[config.mk]
export PLATFORM = ihp-sg13g2
export DESIGN_NAME = saes_key_sched
export DESIGN_NICKNAME = d
export VERILOG_FILES = /design/src/rtl/saes_key_sched.sv
export SDC_FILE = /design/constraint.sdc
export NUM_CORES = 1
export LEC_CHECK = 0
export ABC_CLOCK_PERIOD_IN_PS = 1250
export BUFFER_PORTS_ARGS = -buffer_cell sg13g2_buf_2
export CAP_MARGIN = 20
export CELL_PAD_IN_SITES_DETAIL_PLACEMENT = 0
export CELL_PAD_IN_SITES_GLOBAL_PLACEMENT = 1
export CORE_MARGIN = 25
export CORE_UTILIZATION = 42
export DETAILED_ROUTE_END_ITERATION = 10
export PLACE_DENSITY_LB_ADDON = 0.1
export SLEW_MARGIN = 20
export SYNTH_ARGS = -nofsm -noshare
export SYNTH_HDL_FRONTEND = slang
export SYNTH_SLANG_ARGS = --single-unit
[constraint.sdc]
create_clock -name clk -period 1.25 [get_ports clk]
set_clock_uncertainty 0.2 [all_clocks]
set_input_delay 0.125 -clock clk [delete_from_list [all_inputs] [get_ports clk]]
set_output_delay 0.125 -clock clk [all_outputs]
set_load 0.03 [all_outputs]
[src/rtl/saes_key_sched.sv]
// S-AES key scheduler: expands a 16-bit key into NR+1 round keys, one per clock,
// streams each key as it is written and serves registered random-access table reads.
module saes_key_sched #(
    parameter int NR = 2,
    localparam int IW = $clog2(NR + 1)
) (
    input  logic          clk,
    input  logic          rst_n,
    input  logic          start,
    input  logic [15:0]   key_in,
    output logic          busy,
    output logic          done,
    output logic          key_ready,
    output logic          rk_valid,
    output logic [IW-1:0] rk_idx,
    output logic [15:0]   rk,
    input  logic [IW-1:0] rd_idx,
    output logic [15:0]   rd_key
);

    // state | meaning
    // IDLE  | waiting for start; table holds last schedule (valid if key_ready)
    // RUN   | writing one round key per edge, indices 1..NR
    localparam logic [0:0] ST_IDLE = 1'b0;
    localparam logic [0:0] ST_RUN  = 1'b1;

    localparam logic [IW-1:0] LAST_IDX = IW'(NR);

    logic [0:0]    state;
    logic [3:0]    rc;
    logic [IW-1:0] cnt;
    logic [15:0]   prev_key;
    logic [15:0]   next_key;
    logic [7:0]    n_hi;
    logic [15:0]   key_tab [0:NR];

    function automatic logic [3:0] sbox(input logic [3:0] x);
        logic [3:0] y;
        y = 4'h0;
        case (x)
            4'h0: y = 4'h9;  4'h1: y = 4'h4;  4'h2: y = 4'hA;  4'h3: y = 4'hB;
            4'h4: y = 4'hD;  4'h5: y = 4'h1;  4'h6: y = 4'h8;  4'h7: y = 4'h5;
            4'h8: y = 4'h6;  4'h9: y = 4'h2;  4'hA: y = 4'h0;  4'hB: y = 4'h3;
            4'hC: y = 4'hC;  4'hD: y = 4'hE;  4'hE: y = 4'hF;  4'hF: y = 4'h7;
            default: y = 4'h0;
        endcase
        return y;
    endfunction

    function automatic logic [3:0] xtime(input logic [3:0] b);
        return {b[2:0], 1'b0} ^ (b[3] ? 4'h3 : 4'h0);
    endfunction

    // SubNib(RotNib(w_lo)) folded into the high byte together with the round constant
    always_comb begin
        n_hi     = prev_key[15:8] ^ {rc, 4'h0} ^ {sbox(prev_key[3:0]), sbox(prev_key[7:4])};
        next_key = {n_hi, n_hi ^ prev_key[7:0]};
    end

    assign busy = (state == ST_RUN);

    always_ff @(posedge clk or negedge rst_n) begin
        if (!rst_n) begin
            state     <= ST_IDLE;
            rc        <= 4'h0;
            cnt       <= '0;
            prev_key  <= 16'h0;
            done      <= 1'b0;
            key_ready <= 1'b0;
            rk_valid  <= 1'b0;
            rk_idx    <= '0;
            rk        <= 16'h0;
            for (int i = 0; i <= NR; i++) key_tab[i] <= 16'h0;
        end else begin
            done     <= 1'b0;
            rk_valid <= 1'b0;
            case (state)
                ST_IDLE: begin
                    if (start) begin
                        key_tab[0] <= key_in;
                        prev_key   <= key_in;
                        key_ready  <= 1'b0;
                        rc         <= 4'h8;
                        cnt        <= IW'(1);
                        rk_valid   <= 1'b1;
                        rk_idx     <= '0;
                        rk         <= key_in;
                        state      <= ST_RUN;
                    end
                end
                ST_RUN: begin
                    key_tab[cnt] <= next_key;
                    prev_key     <= next_key;
                    rc           <= xtime(rc);
                    cnt          <= cnt + IW'(1);
                    rk_valid     <= 1'b1;
                    rk_idx       <= cnt;
                    rk           <= next_key;
                    if (cnt == LAST_IDX) begin
                        done      <= 1'b1;
                        key_ready <= 1'b1;
                        state     <= ST_IDLE;
                    end
                end
                default: state <= ST_IDLE;
            endcase
        end
    end

    // out-of-range indices read as zero rather than aliasing into the table
    always_ff @(posedge clk or negedge rst_n) begin
        if (!rst_n) begin
            rd_key <= 16'h0;
        end else if (rd_idx > LAST_IDX) begin
            rd_key <= 16'h0;
        end else begin
            rd_key <= key_tab[rd_idx];
        end
    end

endmodule

==> results of run 1 <==
cells in the mapped netlist (2+ instances only):
library cell  number  area share [%]
dfrbpq_1          92              55
o21ai_1           75             8.4
nand2_1           58             5.2
a21oi_1           44             4.9
buf_1             29             2.6
nor2_1            22             2.0
nor2b_1           18             2.0
xnor2_1           18             3.2
inv_1             13            0.87
a22oi_1           11             1.5
and2_1            10             1.1
nand2b_1          10             1.1
mux2_1             9             2.0
xor2_1             9             1.6
a21o_1             8             1.3
a221oi_1           8             1.4
nor3_1             8            0.89
buf_4              5            0.89
buf_2              4            0.45
inv_2              3            0.27
nand3_1            3            0.34
or2_1              3            0.34
and3_1             2            0.31
buf_16             2             1.1
nand3b_1           2            0.31
through the flow:
stage,instances,hold slack [ns],TNS [ns],utilization (%),setup WS [ns]
3_5_place_dp,611,0.0758,-5.48,49.5,-0.221
3_3_place_gp,611,0.0707,-4.48,49.5,-0.182
6_report,696,0.0831,-4.42,56.4,-0.157
5_1_grt,696,0.0977,-8.93,56.4,-0.238
4_1_cts,689,0.0845,-3.68,55.7,-0.152
2_1_floorplan,469,0.0220,-2.14,-,-0.167
per-layer routing:
metal | wire length, µm | track usage, % | vias up
Metal5 | 0 | 0 | -
Metal4 | 473 | 0 | 0
Metal3 | 8180 | 11.2 | 73
Metal2 | 8720 | 15.8 | 1764
Metal1 | - | - | 2105
logic make-up after synthesis:
group,share of synthesized area (%)
DFF,55.5
muxes,2.01
xor gates and xnor gates,4.83
buffers and inverters,6.19
and+or+nand+nor,14.0
AOI/OAI and AO/OA,17.4
worst max-delay path, cell delays in order (launching register included):
cell	delay [ns]
dfrbpq_2	0.21
buf_1	0.11
inv_2	0.05
o21ai_1	0.08
a22oi_1	0.10
xnor2_1	0.12
buf_2	0.11
xnor2_1	0.12
buf_2	0.10
o21ai_1	0.08
cells in the final DEF, fill, tap and decap left out, types with 18 or more instances in the layout:
cell type	synthesis	routed
buf_2	4	96
a21oi_1	44	38
buf_8	0	26
nand2_1	58	57
xnor2_1	18	18
buf_1	29	107
nor2_1	22	20
o21ai_1	75	75
dfrbpq_1	92	83
dlygate4sd3_1	0	21
flip-flops by register name, summed over array words and instances, names as in the netlist:
signal / cells
rc: 4
done: 1
rk_idx: 2
cnt: 2
busy: 1
key_ready: 1
rk_valid: 1
key_tab: 48
rd_key: 16
prev_key: 16
area by class of cell:
class	instances	area [µm²]	area share [%]
clock inverters	4	21.8	0.205
clock buffers	27	464	4.38
inverters	16	96.2	0.906
multi-input cells	321	3180	30.0
flip-flops and latches	92	4520	42.6
repair buffers	236	2330	21.9
worst min-delay path by stage:
stage	endpoint	startpoint	slack, ns	depth (start not counted)
4_1_cts	rd_key[10]	key_tab[10]	0.08	2
6_report	key_tab[8]	key_tab[8]	0.08	2
2_1_floorplan	cnt[0]	rst_n	0.02	0
5_1_grt	key_tab[22]	key_tab[22]	0.1	2
3_3_place_gp	key_tab[10]	key_tab[10]	0.07	2
3_5_place_dp	rd_key[8]	key_tab[8]	0.08	2
power by group through the flow:
stage	logic, mW	clock network (mW)	registers [mW]
after floorplan	3.61	0	6.89
after global placement	6.24	0	6.60
after detailed placement	6.31	0	6.64
after CTS	7.12	1.87	6.58
after global routing	8.13	2.00	6.68
final	7.34	1.84	6.56
repair_timing:
item | CTS | global route
hold buffers | 21 | 0
setup endpoints to repair | 57 | 64
hold endpoints to repair | 53 | 0
pin swaps | 27 | 15
setup buffers | 29 | 8
resized for setup | 28 | 19
==> results.cfg, run 1 <==
[status]
status = finished with violations
violations = fanout limit, setup timing

[synth]
synth_area_per_cell_um2 = 17.3
synth_ff_type = dfrbpq_1
yosys_warnings = 1
syn_inst = 469
yosysUniqueCellTypes = 28
ys_ff_latch = 92
synth_area_um2 = 8120
syn_nets = 490
seq_area_frac_synth_pct = 55.5

[global_route]
track_usage_pct = 6.64
grt_max_degree = 17
grt_pass1_wl_um = 27100
antenna_found_initial = 0
grt_pass1_vias = 4170
grt_overflow = 0

[setup_path]
crit_required_ns = 1.26
r2r-end = key_tab[23]
crit_start = prev_key[3]
r2r_slack_ns = -0.16
critPathLaunchType = register
reg2reg_depth = 9
r2r-start = prev_key[3]
cp-end-kind = register
worstSetupPathType = register to register
crit_end = key_tab[23]
arrival_ns = 1.42
cp_max_fo = 6

[hold_path]
hold_path_class = register to register

[die]
die_w_um = 189
rows = 36
ioPinCount = 59
core_um2 = 18800
tap_cells = 0
start_util_pct = 43.2
die_y_um = 189
die-area_um2 = 35700

[placed_design]
placed_area_um2 = 9320
dpl.hpwl_um = 13600
gp_congestion = 0.505
numPortBuffers = 58

[sta]
finalCriticalPeriod_ns = 1.41
fin_crit_sh_pct = 113
setup_viol = 56
grt_setup_unrepaired = true
fin_ws_ns = -0.157
slew_violations = 0
worst_slew_pin_slew_ns = 0.228
max_freq_mhz = 711
relSlewSlack_pct = 90.9
drv_fanout = 1
hold_viol_final = 0

[clocking]
clk_latency_ns = 0.34
cts_tree = built
cts_max_level = 4
ctsLongestPathBuffers = 2
cts_made_buffers = 17
cts.sinks = 92
clk_pin_slew_worst_paths_ns = 0.04
cts-root-buf = buf_4

[route]
initialDrtViolationCount = 183
dr.pass1.iters = 4
drc_errors = 0
vias = 3942
viasPerCell = 5.66
drt.antenna.violating_nets = 0
wl_per_cell_um = 25.0
finalWirelength_um = 17400

[power]
power.switching_mw = 5.12
swShare_pct = 32.5
power_frac_comb_pct = 46.6
power.internal_mw = 10.6
power.density_nw_per_um2 = 1480
ir_worst_vdd_mv = 13.7
power.total_mw = 15.7
power.leakage_nw = 583
p_seq_share_pct = 41.7
pwr-share-clk_pct = 11.7

[layout]
syn_to_final_growth_pct = 30.7
diodes = 0
fin_nets = 705
drive_gt1_share_pct = 23.4
final_area_um2 = 10600
nFillCells = 1041

[run]
cap_viol_max_count = 0
Note: power is estimated with default switching activity, not from simulation.
==> run 2, diff against run 1 <==
--- a/config.mk
+++ b/config.mk
@@ -12,6 +12,7 @@
 export CELL_PAD_IN_SITES_GLOBAL_PLACEMENT = 1
 export CORE_MARGIN = 25
 export CORE_UTILIZATION = 42
+export CTS_CLUSTER_DIAMETER = 100
 export DETAILED_ROUTE_END_ITERATION = 10
 export PLACE_DENSITY_LB_ADDON = 0.1
 export SLEW_MARGIN = 20
==> constraint.sdc (replaced) <==
create_clock -name clk -period 1.25 [get_ports clk]
set_clock_uncertainty 0.2 [all_clocks]
set_input_delay 0.25 -clock clk [delete_from_list [all_inputs] [get_ports clk]]
set_output_delay 0.25 -clock clk [all_outputs]
set_load 0.03 [all_outputs]
==> results.cfg, run 2 (synthesis gave the netlist of run 1 again) <==
[setup_path]
r2r-start = prev_key[5]
reg2reg_depth = 8
arrival_ns = 1.44
r2r-end = key_tab[19]
cp_max_fo = 5
cp-end-kind = register
r2r_slack_ns = -0.18
critPathLaunchType = register
worstSetupPathType = register to register
crit_required_ns = 1.26

[clocking]
cts.sinks = 92
clk_latency_ns = 0.34
cts-root-buf = buf_4
clk_pin_slew_worst_paths_ns = 0.04
cts_made_buffers = 17
cts_max_level = 4
cts_tree = built
ctsLongestPathBuffers = 2

[sta]
grt_setup_unrepaired = true
drv_fanout = 1
slew_violations = 0
finalCriticalPeriod_ns = 1.43
fin_crit_sh_pct = 114
setup_viol = 54
whs_ns = 0.0151
max_freq_mhz = 700
fin_ws_ns = -0.178
hold_viol_final = 0
relSlewSlack_pct = 91.3
worst_slew_pin_slew_ns = 0.218

[global_route]
grt_overflow = 0
grt_use_metal3_pct = 11.7
grt_max_degree = 17
grt_pass1_wl_um = 27900
metal4_usage_pct = 0.161
top_usage_layer = Metal2
antenna_found_initial = 0
grt_pass1_vias = 4241
track_usage_pct = 6.87
globalRoutemetal2Util_pct = 16.1

[die]
tap_cells = 0
die_y_um = 189
rows = 36
die-area_um2 = 35700
ioPinCount = 59
core_um2 = 18800
die_w_um = 189
start_util_pct = 43.2

[layout]
utilization_pct = 58.6
seqCellArea_um2 = 4520
top_register = key_tab
drive_gt1_share_pct = 26.2
largest_registers = key_tab x48, prev_key x16, rd_key x16
nFillCells = 998
diodes = 0
layout_common_cells = buf_1, buf_2, dfrbpq_1
multi_input_area_um2 = 3210
syn_to_final_growth_pct = 35.7
largest_register_ffs = 48
layout_commonest_cell = buf_1
fin_nets = 706
final_area_um2 = 11000

[placed_design]
placed_area_um2 = 9430
numPortBuffers = 58
dpl.hpwl_um = 13900
gp_congestion = 0.501

[hold_path]
holdCritStartpoint = key_in[2]
hold_end = key_tab[34]
hold_path_class = primary input to register
hold_depth = 4

[power]
power.switching_mw = 5.39
power.density_nw_per_um2 = 1510
swShare_pct = 32.3
power.leakage_nw = 574
pwr-share-clk_pct = 11.2
power.internal_mw = 11.3
p_seq_share_pct = 39.7
power_frac_comb_pct = 49.1
ir_worst_vdd_mv = 26.9
power.total_mw = 16.7

[route]
drc_errors = 0
wl_metal4_um = 436
vias = 4041
wl_metal3_um = 8520
finalWirelength_um = 18200
dr.pass1.iters = 5
drt.antenna.violating_nets = 0
initialDrtViolationCount = 206
viasPerCell = 5.79
metal2_length_um = 9270
wl_per_cell_um = 26.1

[status]
violations = fanout limit, setup timing
status = finished with violations

[run]
cap_viol_max_count = 0
==> run 2: worst max path at each step <==
| stage | start | endpoint | slack [ns] | cells past startpoint |
|---|---|---|---|---|
| 6_report | prev_key[5] | key_tab[19] | -0.18 | 8 |
| 5_1_grt | prev_key[5] | key_tab[19] | -0.25 | 8 |
| 4_1_cts | prev_key[3] | key_tab[30] | -0.13 | 8 |
| 3_5_place_dp | prev_key[3] | prev_key[6] | -0.17 | 7 |
| 3_3_place_gp | prev_key[3] | prev_key[6] | -0.13 | 7 |
| 2_1_floorplan | prev_key[1] | key_tab[39] | -0.17 | 7 |
==> run 2: layout make-up <==
class	count	area share [%]
timing repair buffer	237	24.4
sequential	92	41.0
multi-input combinational	321	29.1
inverter	16	0.938
clock buffer	28	4.28
clock inverter	4	0.198
==> run 2: layer usage <==
metal	vias up	part of all wire [%]
Metal2	1876	51
Metal4	0	2.4
Metal1	2107	-
Metal5	-	0
Metal3	58	47
==> run 2: what timing repair did <==
action | in CTS | in global routing
pin swaps | 29 | 19
hold endpoints to repair | 29 | 0
resized for setup | 49 | 45
setup buffers | 29 | 12
endpoints found under the setup margin | 63 | 69
hold buffers | 17 | 0
gates cloned | 0 | 0
==> run 2: critical path: stages (launching register included) <==
cell and delay, ns:
dfrbpq_2 0.21, buf_1 0.08, o21ai_1 0.13, a22oi_1 0.11, xor2_1 0.12, buf_2 0.11
xnor2_1 0.14, buf_2 0.12, o21ai_1 0.08
==> run 2: power groups by stage <==
| stage | combinational [mW] | sequential (mW) | clock [mW] |
|---|---|---|---|
| final | 8.18 | 6.61 | 1.87 |
| after floorplan | 3.61 | 6.89 | 0 |
| after global placement | 6.31 | 6.61 | 0 |
| after detailed placement | 6.39 | 6.65 | 0 |
| after CTS | 7.42 | 6.59 | 1.90 |
| after global routing | 8.90 | 6.70 | 2.01 |
==> run 2: metrics by stage <==
stage / setup WS, ns / setup TNS (ns) / cells
final: -0.178 / -5.07 / 698
after global routing: -0.254 / -9.57 / 698
after CTS: -0.130 / -4.28 / 691
after detailed placement: -0.172 / -4.62 / 615
after global placement: -0.133 / -3.36 / 615
after floorplan: -0.167 / -2.14 / 469
==> run 3, diff against run 2 <==
--- a/config.mk
+++ b/config.mk
@@ -14,6 +14,7 @@
 export CORE_UTILIZATION = 42
 export CTS_CLUSTER_DIAMETER = 100
 export DETAILED_ROUTE_END_ITERATION = 10
+export MAX_ROUTING_LAYER = Metal4
 export PLACE_DENSITY_LB_ADDON = 0.1
 export SLEW_MARGIN = 20
 export SYNTH_ARGS = -nofsm -noshare
==> results.cfg, run 3 (synthesis gave the netlist of run 1 again) <==
[status]
status = finished with violations
violations = fanout limit, setup timing

[route]
initialDrtViolationCount = 208
wl_per_cell_um = 26.0
viasPerCell = 5.78
drc_errors = 0
drt.antenna.violating_nets = 0
vias = 4049
finalWirelength_um = 18200
dr.pass1.iters = 4

[setup_path]
critPathLaunchType = register
crit_chain = buf_2 -> buf_8 -> xnor2_1 -> a22oi_1 -> nand2_2 -> xnor2_1 -> buf_2 -> buf_1 -> a221oi_1
worst-path-buf-inv = 4
arrival_ns = 1.45
crit_required_ns = 1.25
cpPeakStageDelay_ns = 0.21
worstSetupPathType = register to register
cp_top_family = buffers and inverters
slowest_stage = dfrbpq_2
cp-end-kind = register
cp_max_fo = 6

[placed_design]
dpl.hpwl_um = 13900
dp_slack_ns = -0.172
dp_cells = 615
gp_congestion = 0.619
numPortBuffers = 58
placed_area_um2 = 9430

[run]
cap_viol_max_count = 0

[clocking]
cts.sinks = 92
clk_latency_ns = 0.34
cts-root-buf = buf_4
clk_pin_slew_worst_paths_ns = 0.04
ctsLongestPathBuffers = 2
cts_tree = built
cts_made_buffers = 17
cts_max_level = 4

[die]
rows = 36
die_y_um = 189
die_w_um = 189
tap_cells = 0
die-area_um2 = 35700
core_um2 = 18800
ioPinCount = 59
start_util_pct = 43.2

[sta]
fin_ws_ns = -0.198
relSlewSlack_pct = 91.3
hold_viol_final = 0
slew_violations = 0
finalCriticalPeriod_ns = 1.45
max_freq_mhz = 691
grt_setup_unrepaired = true
fin_crit_sh_pct = 116
worst_slew_pin_slew_ns = 0.219
setup_viol = 55
fin_tns_setup_ns = -5.67
drv_fanout = 1

[power]
ir_worst_vdd_mv = 26.9
power.density_nw_per_um2 = 1500
power.leakage_nw = 576

[global_route]
grt_overflow = 0
track_usage_pct = 9.56
grt_pass1_vias = 4250
antenna_found_initial = 0
grt_max_degree = 17
grt_pass1_wl_um = 28000

[layout]
largest_register_ffs = 48
diodes = 0
top_register = key_tab
syn_to_final_growth_pct = 35.0
layout_commonest_cell = buf_1
multi_input_area_um2 = 3190
largest_registers = key_tab x48, prev_key x16, rd_key x16
layout_common_cells = buf_1, buf_2, dfrbpq_1
fin_nets = 708
utilization_pct = 58.3
nFillCells = 1002
instances_no_fill = 700
final_area_um2 = 11000
seqCellArea_um2 = 4520
drive_gt1_share_pct = 25.7

[hold_path]
hold_path_class = primary input to register
-- run 3: cell types whose count changed in the layout (fill, tap and decap cells not counted) --
cell | before | now
a21oi_1 | 34 | 36
a21oi_2 | 10 | 8
buf_1 | 98 | 100
buf_2 | 92 | 94
buf_16 | 5 | 4
buf_8 | 38 | 37
inv_2 | 0 | 1
inv_4 | 3 | 2
nand2_1 | 56 | 57
nand2_2 | 2 | 1
-- run 3: routing by layer --
metal / global-route usage [%] / wire [µm]
Metal5: - / 0
Metal4: 0.161 / 781
Metal3: 11.6 / 8470
Metal2: 16.3 / 8950
-- run 3: area by class of cell --
type	instances	share of cell area, %
Sequential cell	92	41.2
Multi-Input combinational cell	321	29.1
Timing Repair Buffer	239	24.2
Clock buffer	28	4.30
Inverter	16	0.910
Clock inverter	4	0.199
-- run 3: metrics by stage --
stage	total power, mW	hold slack [ns]
after floorplan	10.5	0.0626
after global routing	17.4	0.00523
after detailed placement	13.0	0.0757
final	16.4	0.0237
after CTS	15.9	0.000860
after global placement	12.9	0.0714
-- run 3: worst paths after layout --
kind | to | cells past startpoint | startpoint | slack (ns)
worst max register to register | prev_key[6] | 9 | prev_key[3] | -0.20
max in group asynchronous | rd_key[1] | 4 | rst_n | 0.17
min in group asynchronous | key_ready | 2 | rst_n | 0.31
worst min-delay path | key_tab[34] | 4 | key_in[2] | 0.02
worst max-delay path | prev_key[6] | 9 | prev_key[3] | -0.20
worst min register to register | rd_key[11] | 2 | key_tab[11] | 0.08
-- run 3: what timing repair did --
item / CTS / global route
hold endpoints to repair: 29 / 0
pin swaps: 29 / 18
setup endpoints to repair: 63 / 69
gates resized for setup: 49 / 36
setup buffers: 29 / 14
gates cloned: 0 / 0
hold buffers: 17 / 0
-- run 3: tightest hold or removal path, delay by kind of cell --
kind | cells | cell delay, ns
AO/OA/AOI/OAI | 2 | 0.13
buffers and inverters | 1 | 0.06
AND/OR/NAND/NOR | 1 | 0.09
-- run 3: power by group --
part / total, mW / internal [mW] / switching [mW]
combinational: 7.94 / 3.99 / 3.95
sequential: 6.60 / 6.03 / 0.571
clock: 1.87 / 1.07 / 0.793
